===== src/rtl/waveform_sequencer.sv =====
// Waveform sequencer: steps a sample-memory address window on each waveform clock rising edge
// and forwards the returned samples to the DAC interface with a valid strobe.
module waveform_sequencer #(
    parameter int unsigned ADDR_WIDTH = 10,
    parameter int unsigned DATA_WIDTH = 12
) (
    input  logic                  sys_clk_i,
    input  logic                  sys_rst_i,
    input  logic                  ws_en_i,
    input  logic                  ws_mode_i,
    input  logic                  ws_wc_clk_i,
    input  logic [ADDR_WIDTH-1:0] ws_start_addr_i,
    input  logic [ADDR_WIDTH-1:0] ws_end_addr_i,
    output logic                  ws_mem_rd_o,
    output logic [ADDR_WIDTH-1:0] ws_mem_addr_o,
    input  logic [DATA_WIDTH-1:0] ws_mem_data_i,
    output logic [DATA_WIDTH-1:0] ws_sample_o,
    output logic                  ws_sample_vld_o,
    output logic                  ws_busy_o,
    output logic                  ws_done_o
);

    typedef enum logic [1:0] {StIdle, StRun, StDone} state_e;

    state_e                  state_q, state_d;
    logic [ADDR_WIDTH-1:0]   ptr_q, ptr_d;
    logic [ADDR_WIDTH-1:0]   start_q, start_d;
    logic [ADDR_WIDTH-1:0]   end_q, end_d;
    logic                    mode_q, mode_d;
    logic                    wc_prev_q;
    logic                    rd_q, rd_d;
    logic [ADDR_WIDTH-1:0]   addr_q, addr_d;
    logic                    last_q, last_d;
    logic [DATA_WIDTH-1:0]   sample_q, sample_d;
    logic                    vld_q, done_q;
    logic                    tick;

    assign tick = ws_wc_clk_i & ~wc_prev_q;

    always_comb begin
        state_d  = state_q;
        ptr_d    = ptr_q;
        start_d  = start_q;
        end_d    = end_q;
        mode_d   = mode_q;
        rd_d     = 1'b0;
        addr_d   = addr_q;
        last_d   = 1'b0;
        sample_d = rd_q ? ws_mem_data_i : sample_q;

        unique case (state_q)
            StIdle: begin
                if (ws_en_i) begin
                    start_d = ws_start_addr_i;
                    end_d   = ws_end_addr_i;
                    mode_d  = ws_mode_i;
                    ptr_d   = ws_start_addr_i;
                    state_d = StRun;
                end
            end
            StRun: begin
                if (!ws_en_i) begin
                    state_d = StIdle;
                end else if (tick) begin
                    rd_d   = 1'b1;
                    addr_d = ptr_q;
                    if (ptr_q != end_q) begin
                        ptr_d = ptr_q + ADDR_WIDTH'(1);
                    end else if (!mode_q) begin
                        ptr_d = start_q;
                    end else begin
                        // Final read of a one-shot; done follows with its sample.
                        last_d  = 1'b1;
                        state_d = StDone;
                    end
                end
            end
            StDone: begin
                if (!ws_en_i) begin
                    state_d = StIdle;
                end
            end
            default: state_d = StIdle;
        endcase
    end

    always_ff @(posedge sys_clk_i or negedge sys_rst_i) begin
        if (!sys_rst_i) begin
            state_q   <= StIdle;
            ptr_q     <= '0;
            start_q   <= '0;
            end_q     <= '0;
            mode_q    <= 1'b0;
            wc_prev_q <= 1'b0;
            rd_q      <= 1'b0;
            addr_q    <= '0;
            last_q    <= 1'b0;
            sample_q  <= '0;
            vld_q     <= 1'b0;
            done_q    <= 1'b0;
        end else begin
            state_q   <= state_d;
            ptr_q     <= ptr_d;
            start_q   <= start_d;
            end_q     <= end_d;
            mode_q    <= mode_d;
            wc_prev_q <= ws_wc_clk_i;
            rd_q      <= rd_d;
            addr_q    <= addr_d;
            last_q    <= last_d;
            sample_q  <= sample_d;
            vld_q     <= rd_q;
            done_q    <= rd_q & last_q;
        end
    end

    assign ws_mem_rd_o     = rd_q;
    assign ws_mem_addr_o   = addr_q;
    assign ws_sample_o     = sample_q;
    assign ws_sample_vld_o = vld_q;
    assign ws_busy_o       = (state_q == StRun);
    assign ws_done_o       = done_q;

endmodule


===== config.mk =====
export PLATFORM = ihp-sg13g2
export DESIGN_NAME = waveform_sequencer
export DESIGN_NICKNAME = d
export VERILOG_FILES = /design/src/rtl/waveform_sequencer.sv
export SDC_FILE = /design/constraint.sdc
export NUM_CORES = 1
export LEC_CHECK = 0
export BUFFER_PORTS_ARGS = -buffer_cell sg13g2_buf_4
export CAP_MARGIN = 20
export CORE_AREA = 20 20 127 130
export DETAILED_ROUTE_END_ITERATION = 7
export DIE_AREA = 0 0 147 150
export GPL_TIMING_DRIVEN = 0
export PLACE_DENSITY = 0.72
export SLEW_MARGIN = 10
export SYNTH_ARGS = -nofsm -noshare
export SYNTH_HDL_FRONTEND = slang
export SYNTH_SLANG_ARGS = --single-unit

===== constraint.sdc =====
create_clock -name sys_clk_i -period 2.9 [get_ports sys_clk_i]
set_input_delay 0.145 -clock sys_clk_i [delete_from_list [all_inputs] [get_ports sys_clk_i]]
set_output_delay 0.145 -clock sys_clk_i [all_outputs]
set_load 0.02 [all_outputs]

==> summary.md, run 1 <==
| Metric | Value |
|---|---|
| Switching Power | `485 uW` |
| Die span in y | `150 um` |
| Complex-gate fraction of the synthesized area | `4.74%` |
| Post-synthesis sequential element count | `60` |
| Status | `complete, but fails checks` |
| Largest family of logic cells by synthesized area | `multiplexers` |
| Placed cell count | `320` |
| Max Fanout on Critical Path | `8` |
| Most frequent cell after synthesis | `dfrbpq_1` |
| Max-fanout violation count | `1` |
| Max Buffers Root-to-Sink | `2` |
| Fillcell total | `573` |
| DIE AREA | `0.0221 mm^2` |
| Vias per cell | `5.82` |
| Syn avg cell area | `21.1 um^2` |
| Hold Fails Final Rpt | `0` |
| Non-Filler Instances | `364` |
| Post-CTS Hold Fix Bufs | `9` |
| Worst r2r src | `ptr_q[5]$_DFFE_PN0P_` |
| Most common cell on crit path | `buf_1` |
| Nets | `399` |
| Multiplexer share of the synthesized area | `15.2%` |
| DRT iter0 DRCs | `115` |
| Largest net degree at the start of global routing | `17` |
| Slowest stage cell, crit path | `dfrbpq_1` |
| Leak | `0.335 uW` |
| Post-cts resize count | `0` |
| Hold WS | `15.9 ps` |
| Tightest Pin Transition | `260 ps` |
| Diodes inserted | `0` |
| Worst-path clk slew | `30 ps` |
| Max cap viols | `0` |
| Area occupied by multi-input gates | `0.00188 mm^2` |
| Fraction of layout cells with a size suffix above 1 | `23.9%` |
| VDD IR max | `6.80 mV` |
| Area grow syn2layout | `36.6%` |
| Hold path start | `ws_end_addr_i[1]` |
| Reg2Reg Depth | `9` |
| Post-route antenna net violation count | `0` |
| Final setup violation count | `0` |
| R2R Setup Slk | `1080 ps` |
| Num tapcells | `0` |
| Minimum clock period | `1820 ps` |
| WL/cell | `27.9 um` |
| Detailed placement HPWL | `7750 um` |
| # DRC | `0` |
| Worst-path cell chain | `xor2_1, nor4_2, nand3_1, o21ai_1, buf_4, buf_1, buf_8, buf_1, a22oi_1` |
| Post-Syn Nets | `275` |
| Place WS | `1070 ps` |
| Detailed-router iteration count before antenna repair | `4` |
| Synth area leaders | `dfrbpq_1 (59%), mux2_1 (15%), nand2_1 (5.1%)` |
| Largest area contributor in the synthesized netlist | `dfrbpq_1` |
| Worst Skew | `3.99 ps` |
| Critical R2R Capture | `ptr_q[1]$_DFFE_PN0P_` |
| CP delay by family, top | `buffers and inverters` |
| Initial antenna violation count | `0` |
| Worst relative slew slack | `89.6%` |
| Sequential cell fraction of total power | `56.0%` |
| Number of global-route vias before repair | `2283` |
| Post-synth top cells | `dfrbpq_1 (60), mux2_1 (42), nand2_1 (35)` |
| Failing checks | `fanout limit` |
| Slowest stage delay, CP | `270 ps` |
| Core area | `0.0113 mm^2` |
| Post-synth design cell area | `0.00501 mm^2` |
| Gp weighted congestion | `0.516` |
| H-tree levels | `4` |
| Clock buffer count from CTS | `17` |
| Sequential cell area | `0.00294 mm^2` |
| Row cnt | `28` |
| Critical Path End Type | `flop` |
| DRT Wirelength | `10100 um` |
| CTS sink cnt | `60` |
| Hold crit path type | `in2reg` |
| CTS tree | `built` |
| Pwr Density | `357 mW/mm^2` |
| Worst-Skew Late Latency | `330 ps` |
| Slew Viols, Final | `0` |
| Sw frac | `19.8%` |
| First-pass GRT wire length | `15500 um` |
| # IOs | `63` |
| Main synth FF type | `dfrbpq_1` |
| Cell-internal power | `1960 uW` |
| Hold Path Sink | `end_q[1]$_DFFE_PN0P_` |
| Req. time, crit path | `3100 ps` |
| Top cell type's share of synthesized area | `58.7%` |
| Critical Path AT | `2010 ps` |
| Gate power share | `17.4%` |
| Post-layout util | `60.7%` |
| CP startpoint | `ptr_q[5]$_DFFE_PN0P_` |
| CP Class | `reg2reg` |
| Simple-Gate Fraction of Synth Area | `12.0%` |
| Sum of negative setup slack | `0 ps` |
| Post-Syn Instances | `238` |
| Vias | `2119` |
| Initial Util | `44.4%` |
| Max Clk Rate | `551 MHz` |
| Post-CTS Setup Bufs | `0` |
| CTS root buffer | `buf_4` |
| Sequential-to-total area share from yosys stat | `58.7%` |
| Clock share of power | `26.7%` |
| RSZ-0062 raised after global routing | `false` |
| Ys Warns | `1` |
| Number of distinct library cells after synthesis | `26` |
| Hold Crit Depth | `2` |
| PortBufs | `62` |
| Die width | `147 um` |
| Setup ws final | `1080 ps` |
| Xor and xnor area share after synthesis | `5.50%` |
| Worst setup SP type | `flop` |
| Crit path buf inv count | `4` |
| Gr ovfl total | `0` |
| Fin crit share | `62.6%` |
| Gr usage total | `6.56%` |
[sequential cells by signal (all words and copies together), names as in the netlist]
| register | count |
|---|---|
| ws_sample_vld_o | 1 |
| end_q | 10 |
| ws_mem_addr_o | 10 |
| ws_mem_rd_o | 1 |
| start_q | 10 |
| last_q | 1 |
| mode_q | 1 |
| state_q | 2 |
| ptr_q | 10 |
| ws_done_o | 1 |
| ws_sample_o | 12 |
| wc_prev_q | 1 |
[power groups by stage]
stage	combinational (uW)	sequential, uW	clock [uW]
after global placement	392	1370	0
after floorplan	180	1400	0
final	425	1370	651
after CTS	418	1370	659
after detailed placement	406	1380	0
after global routing	459	1380	695
[routing by layer]
metal | global-route usage (%) | wire [um] | up-vias
Metal1 | - | - | 1107
Metal2 | 15.5 | 5050 | 979
Metal3 | 11.2 | 4940 | 33
Metal4 | 0 | 153 | 0
Metal5 | 0 | 0 | -
[cell usage in the layout, fill, tap and decap left out, drive strengths merged]
cell,count
and3,1
xnor2,8
a22oi,9
o21ai,13
nand2b,3
dfrbpq,60
mux2,42
nand4,2
inv,16
dlygate4sd3,23
nor4,2
a21o,1
and2,1
nor3,2
or2,1
and4,1
a21oi,1
buf,110
nand3,5
nand3b,1
nand2,35
xor2,11
nor2,6
nor2b,10
[area by class of cell]
cell class | count | area share, %
clock buffers | 17 | 5.72
plain buffers | 11 | 1.88
inverters | 12 | 0.954
repair buffers | 105 | 20.8
multi-input cells | 155 | 27.4
clock inverters | 4 | 0.318
flip-flops and latches | 60 | 42.9
[how the worst max path moves through the flow]
stage	slack, ps	cells past startpoint	endpoint
6_report	1080	9	ptr_q[1]$_DFFE_PN0P_
3_5_place_dp	1070	9	ptr_q[1]$_DFFE_PN0P_
4_1_cts	1050	9	ptr_q[1]$_DFFE_PN0P_
5_1_grt	870	9	ptr_q[8]$_DFFE_PN0P_
3_3_place_gp	1530	7	ptr_q[7]$_DFFE_PN0P_
2_1_floorplan	1720	8	ptr_q[4]$_DFFE_PN0P_
[worst register-to-register path, delay by kind of cell (launching register included)]
family	cells	stage delay [ps]
xor+xnor	1	130
buf+inv	4	670
flops	1	270
simple gates	2	340
compound gates	2	270
[kinds of logic (layout without fill, tap and decap cells)]
group                  Yosys count  after routing
AND/OR/NAND/NOR                 70             70
XOR/XNOR                        19             19
multiplexers                    42             42
buffers and inverters           23            149
flip-flops                      60             60
AO/OA/AOI/OAI                   24             24
[stage by stage]
stage | power [uW] | cell area, um^2
2_1_floorplan | 1580 | 5010
3_3_place_gp | 1760 | 5910
3_5_place_dp | 1780 | 6060
4_1_cts | 2450 | 6620
5_1_grt | 2530 | 6850
6_report | 2440 | 6850
No activity file was read; power rests on OpenSTA's default activity.
==> run 2: changes to the inputs <==
--- a/config.mk
+++ b/config.mk
@@ -11,7 +11,7 @@
 export DETAILED_ROUTE_END_ITERATION = 7
 export DIE_AREA = 0 0 147 150
 export GPL_TIMING_DRIVEN = 0
-export PLACE_DENSITY = 0.72
+export PLACE_DENSITY = 0.75
 export SLEW_MARGIN = 10
 export SYNTH_ARGS = -nofsm -noshare
 export SYNTH_HDL_FRONTEND = slang
==> constraint.sdc (replaced) <==
create_clock -name sys_clk_i -period 1.6 [get_ports sys_clk_i]
set_input_delay 0.08 -clock sys_clk_i [delete_from_list [all_inputs] [get_ports sys_clk_i]]
set_output_delay 0.08 -clock sys_clk_i [all_outputs]
set_load 0.02 [all_outputs]
==> summary.md, run 2 (synthesis gave the netlist of run 1 again) <==
| Metric | Value |
|---|---|
| Nets | `414` |
| Leak | `0.328 uW` |
| Largest net degree at the start of global routing | `17` |
| Gr usage total | `6.76%` |
| Tightest Pin Transition | `279 ps` |
| Sum of negative setup slack | `0 ps` |
| Num tapcells | `0` |
| # IOs | `63` |
| Fraction of layout cells with a size suffix above 1 | `24.5%` |
| Diodes inserted | `0` |
| Final setup violation count | `0` |
| WL/cell | `27.5 um` |
| Die span in y | `150 um` |
| Status | `complete, but fails checks` |
| Worst relative slew slack | `88.9%` |
| CTS tree | `built` |
| Vias per cell | `5.68` |
| Pwr Density | `629 mW/mm^2` |
| CP Class | `reg2reg` |
| Most frequent cells in the layout | `buf_4 (66), dfrbpq_1 (57), mux2_1 (42)` |
| Slew Viols, Final | `0` |
| Most common cell after layout, fill and taps aside | `buf_4` |
| Slowest stage delay, CP | `220 ps` |
| Worst-path clk slew | `30 ps` |
| CP delay by family, top | `buffers and inverters` |
| Detailed placement HPWL | `7440 um` |
| Largest register FFs | `12` |
| Die width | `147 um` |
| Initial antenna violation count | `0` |
| Critical Path AT | `1750 ps` |
| DIE AREA | `0.0221 mm^2` |
| Tot Pwr | `4450 uW` |
| Area grow syn2layout | `41.3%` |
| First-pass GRT wire length | `16000 um` |
| Hold WS | `137 ps` |
| Worst-path cell chain | `xor2_1, nor4_2, nand3_1, o21ai_1, buf_4, buf_4, buf_8, buf_2, a22oi_1` |
| Worst-Skew Late Latency | `330 ps` |
| Max Fanout on Critical Path | `8` |
| Worst Skew | `4.02 ps` |
| CTS sink cnt | `60` |
| Row cnt | `28` |
| Max Clk Rate | `646 MHz` |
| Gr ovfl total | `0` |
| H-tree levels | `4` |
| Failing checks | `fanout limit` |
| Hold crit path type | `in2async` |
| Fin crit share | `96.8%` |
| PortBufs | `62` |
| VDD IR max | `6.08 mV` |
| Worst setup SP type | `flop` |
| DRT iter0 DRCs | `111` |
| Post-layout util | `62.8%` |
| Gp weighted congestion | `0.522` |
| Fillcell total | `530` |
| Initial Util | `44.4%` |
| DRT Wirelength | `10400 um` |
| Routed length on Metal3 | `4890 um` |
| Metal4 wire len | `95 um` |
| Placed cell count | `320` |
| Max Buffers Root-to-Sink | `2` |
| Req. time, crit path | `1810 ps` |
| Minimum clock period | `1550 ps` |
| Vias | `2152` |
| Slowest stage cell, crit path | `dfrbpq_2` |
| Crit path buf inv count | `4` |
| Critical Path End Type | `flop` |
| Core area | `0.0113 mm^2` |
| CTS root buffer | `buf_4` |
| Most common cell on crit path | `buf_4` |
| Post-route antenna net violation count | `0` |
| Number of global-route vias before repair | `2367` |
| Max cap viols | `0` |
| Max-fanout violation count | `1` |
| Clock buffer count from CTS | `17` |
| Hold Fails Final Rpt | `0` |
| Non-Filler Instances | `379` |
| # DRC | `0` |
| Metal2 Wirelength | `5440 um` |
| Detailed-router iteration count before antenna repair | `4` |
-- run 2: per-layer routing --
layer | up-vias | global-route usage, % | part of all wire [%]
Metal2 | 994 | 16.8 | 52
Metal3 | 22 | 11.0 | 47
Metal5 | - | 0 | 0
Metal1 | 1136 | - | -
Metal4 | 0 | 0 | 0.91
-- run 2: through the flow --
step | cell area, um^2 | setup WS, ps
2_1_floorplan | 5010 | 418
3_3_place_gp | 5910 | 247
3_5_place_dp | 6060 | -172
4_1_cts | 7050 | 8.95
5_1_grt | 7080 | -0.628
6_report | 7080 | 51.1
-- run 2: area by class of cell --
type / count / area, um^2 / share of cell area, %
Clock inverter: 4 / 21.8 / 0.308
Clock buffer: 17 / 392 / 5.54
Buffer: 11 / 129 / 1.82
Inverter: 12 / 65.3 / 0.923
Sequential cell: 60 / 2940 / 41.6
Timing Repair Buffer: 120 / 1650 / 23.3
Multi-Input combinational cell: 155 / 1880 / 26.5
-- run 2: worst reg2reg max path, delay by kind of cell, from the launching register on --
family	cells	stage delay [ps]
compound gates	2	260
xor+xnor	1	130
buf+inv	4	480
flops	1	220
simple gates	2	330
-- run 2: timing repair --
action,4_1_cts,5_1_grt
endpoints found under the setup margin,8,9
hold buffers,35,0
endpoints found under the hold margin,36,0
setup buffers,0,3
gates resized for setup,3,4
pin swaps,0,3
-- run 2: final timing paths --
kind	from	end	slack [ps]	cells after the start
setup / recovery	ptr_q[5]$_DFFE_PN0P_	ptr_q[5]$_DFFE_PN0P_	50	9
hold / removal	sys_rst_i	start_q[3]$_DFFE_PN0P_	140	2
setup reg to reg	ptr_q[5]$_DFFE_PN0P_	ptr_q[5]$_DFFE_PN0P_	50	9
hold reg to reg	last_q$_DFF_PN0_	ws_done_o$_DFF_PN0_	260	1
max in group asynchronous	sys_rst_i	end_q[3]$_DFFE_PN0P_	1140	3
min in group sys_clk_i	ws_wc_clk_i	wc_prev_q$_DFF_PN0_	220	2
-- run 2: power breakdown --
part	internal, uW	switching [uW]
Sequential	2350	131
Clock	759	422
Combinational	463	329
Total	3570	881
==> run 3: changes to the inputs <==
--- a/config.mk
+++ b/config.mk
@@ -7,11 +7,12 @@
 export LEC_CHECK = 0
 export BUFFER_PORTS_ARGS = -buffer_cell sg13g2_buf_4
 export CAP_MARGIN = 20
-export CORE_AREA = 20 20 127 130
+export CORE_AREA = 20 20 123 126
 export DETAILED_ROUTE_END_ITERATION = 7
-export DIE_AREA = 0 0 147 150
+export DIE_AREA = 0 0 143 146
 export GPL_TIMING_DRIVEN = 0
-export PLACE_DENSITY = 0.75
+export HOLD_SLACK_MARGIN = 0.1
+export PLACE_DENSITY = 0.79
 export SLEW_MARGIN = 10
 export SYNTH_ARGS = -nofsm -noshare
 export SYNTH_HDL_FRONTEND = slang
==> summary.md, run 3 (synthesis gave the netlist of run 1 again) <==
| Metric | Value |
|---|---|
| First-pass GRT wire length | `17600 um` |
| Die span in y | `146 um` |
| Req. time, crit path | `1800 ps` |
| Gr usage total | `7.83%` |
| Area grow syn2layout | `42.2%` |
| Placed cell count | `321` |
| Setup ws final | `97.8 ps` |
| Tot Pwr | `4520 uW` |
| Pwr Density | `634 mW/mm^2` |
| Final instance area | `0.00713 mm^2` |
| Switching Power | `938 uW` |
| Initial antenna violation count | `0` |
| Clock share of power | `26.6%` |
| Sw frac | `20.8%` |
| Status | `complete, but fails checks` |
| Diodes inserted | `0` |
| Number of global-route vias before repair | `2437` |
| Largest register FFs | `12` |
| Most common cell after layout, fill and taps aside | `buf_4` |
| Max Buffers Root-to-Sink | `2` |
| Reg2Reg Depth | `10` |
| Worst Skew | `2.67 ps` |
| DRT iter0 DRCs | `139` |
| Vias | `2289` |
| Max-fanout violation count | `1` |
| Non-Filler Instances | `382` |
| PortBufs | `62` |
| Critical Path End Type | `flop` |
| Clock buffer count from CTS | `17` |
| Critical R2R Capture | `ptr_q[8]$_DFFE_PN0P_` |
| WL/cell | `30.5 um` |
| Worst relative slew slack | `89.0%` |
| Most frequent cells in the layout | `buf_4 (67), dfrbpq_1 (55), mux2_1 (42)` |
| R2R Setup Slk | `100 ps` |
| CTS root buffer | `buf_4` |
| Vias per cell | `5.99` |
| Detailed-router iteration count before antenna repair | `4` |
| Gr ovfl total | `0` |
| Tightest Pin Transition | `275 ps` |
| Max Fanout on Critical Path | `8` |
| Post-route antenna net violation count | `0` |
| Placed cell area | `0.00606 mm^2` |
| Fraction of layout cells with a size suffix above 1 | `25.1%` |
| VDD IR max | `5.67 mV` |
| # DRC | `0` |
| CTS sink cnt | `60` |
| Worst setup SP type | `flop` |
| Slew Viols, Final | `0` |
| Final setup violation count | `0` |
| Hold Fails Final Rpt | `0` |
| Minimum clock period | `1500 ps` |
| Initial Util | `47.8%` |
| Core area | `0.0105 mm^2` |
| H-tree levels | `4` |
| Gp weighted congestion | `0.473` |
| Fin crit share | `93.9%` |
| Cell-internal power | `3580 uW` |
| Place WS | `-224 ps` |
| Row cnt | `27` |
| Leak | `0.284 uW` |
| # IOs | `63` |
| Nets | `417` |
| Max Clk Rate | `666 MHz` |
| DRT Wirelength | `11600 um` |
| Sequential cell fraction of total power | `55.3%` |
| Worst r2r src | `ptr_q[0]$_DFFE_PN0P_` |
| Largest net degree at the start of global routing | `17` |
| Num tapcells | `0` |
| Worst-Skew Late Latency | `330 ps` |
| DIE AREA | `0.0209 mm^2` |
| Max cap viols | `0` |
| Critical Path AT | `1700 ps` |
| Die width | `143 um` |
| Gate power share | `18.1%` |
| Detailed placement HPWL | `7850 um` |
| Hold crit path type | `in2async` |
| Post-layout util | `68.0%` |
| CP Class | `reg2reg` |
| Failing checks | `fanout limit` |
| Worst-path clk slew | `30 ps` |
| CTS tree | `built` |
==> run 3: worst max-delay path by stage <==
stage	startpoint	to	slack, ps	cells past startpoint
4_1_cts	ptr_q[5]$_DFFE_PN0P_	ptr_q[5]$_DFFE_PN0P_	20	9
3_5_place_dp	ptr_q[5]$_DFFE_PN0P_	ptr_q[5]$_DFFE_PN0P_	-220	9
2_1_floorplan	ptr_q[0]$_DFFE_PN0P_	ptr_q[4]$_DFFE_PN0P_	420	8
6_report	ptr_q[0]$_DFFE_PN0P_	ptr_q[8]$_DFFE_PN0P_	100	10
3_3_place_gp	ptr_q[5]$_DFFE_PN0P_	ptr_q[5]$_DFFE_PN0P_	270	7
5_1_grt	ptr_q[0]$_DFFE_PN0P_	ptr_q[8]$_DFFE_PN0P_	-20	10
==> run 3: final cells by class <==
| class | count | area, um^2 |
|---|---|---|
| fill | 431 | 3360 |
| sequential | 60 | 2950 |
| multi-input combinational | 155 | 1880 |
| timing repair buffer | 123 | 1690 |
| clock buffer | 17 | 392 |
| buffer | 11 | 129 |
| inverter | 12 | 65.3 |
| clock inverter | 4 | 21.8 |
==> run 3: repair_timing <==
| action | CTS | global route |
|---|---|---|
| setup buffers | 2 | 3 |
| pin swaps | 2 | 4 |
| endpoints found under the setup margin | 8 | 9 |
| resized for setup | 3 | 10 |
| hold buffers | 35 | 0 |
| endpoints found under the hold margin | 47 | 0 |
==> run 3: stage by stage <==
step / hold slack, ps / setup TNS [ps]
floorplan: 112 / 0
global route: 201 / -22.5
global placement: 174 / 0
finish: 227 / 0
detailed placement: 176 / -1730
CTS: 207 / 0
==> run 3: power groups by stage <==
| stage | logic [uW] | registers (uW) | clock network, uW |
|---|---|---|---|
| final | 819 | 2500 | 1200 |
| after global routing | 876 | 2520 | 1280 |
| after CTS | 803 | 2480 | 1200 |
| after detailed placement | 740 | 2490 | 0 |
| after global placement | 712 | 2480 | 0 |
| after floorplan | 326 | 2540 | 0 |
==> run 3: critical path, stage by stage (launching register included) <==
cell	delay (ps)
dfrbpq_1	190
buf_8	90
xor2_1	110
nor4_2	180
buf_1	120
nand3_1	140
buf_4	130
buf_4	110
mux2_1	140
nand2_1	70
a22oi_1	90
==> run 3: routing by layer <==
| layer | part of all wire [%] | routed length (um) | global-route usage (%) |
|---|---|---|---|
| Metal5 | 0.060 | 7 | 0 |
| Metal4 | 3.1 | 357 | 0.153 |
| Metal3 | 44 | 5090 | 11.9 |
| Metal2 | 53 | 6180 | 20.0 |
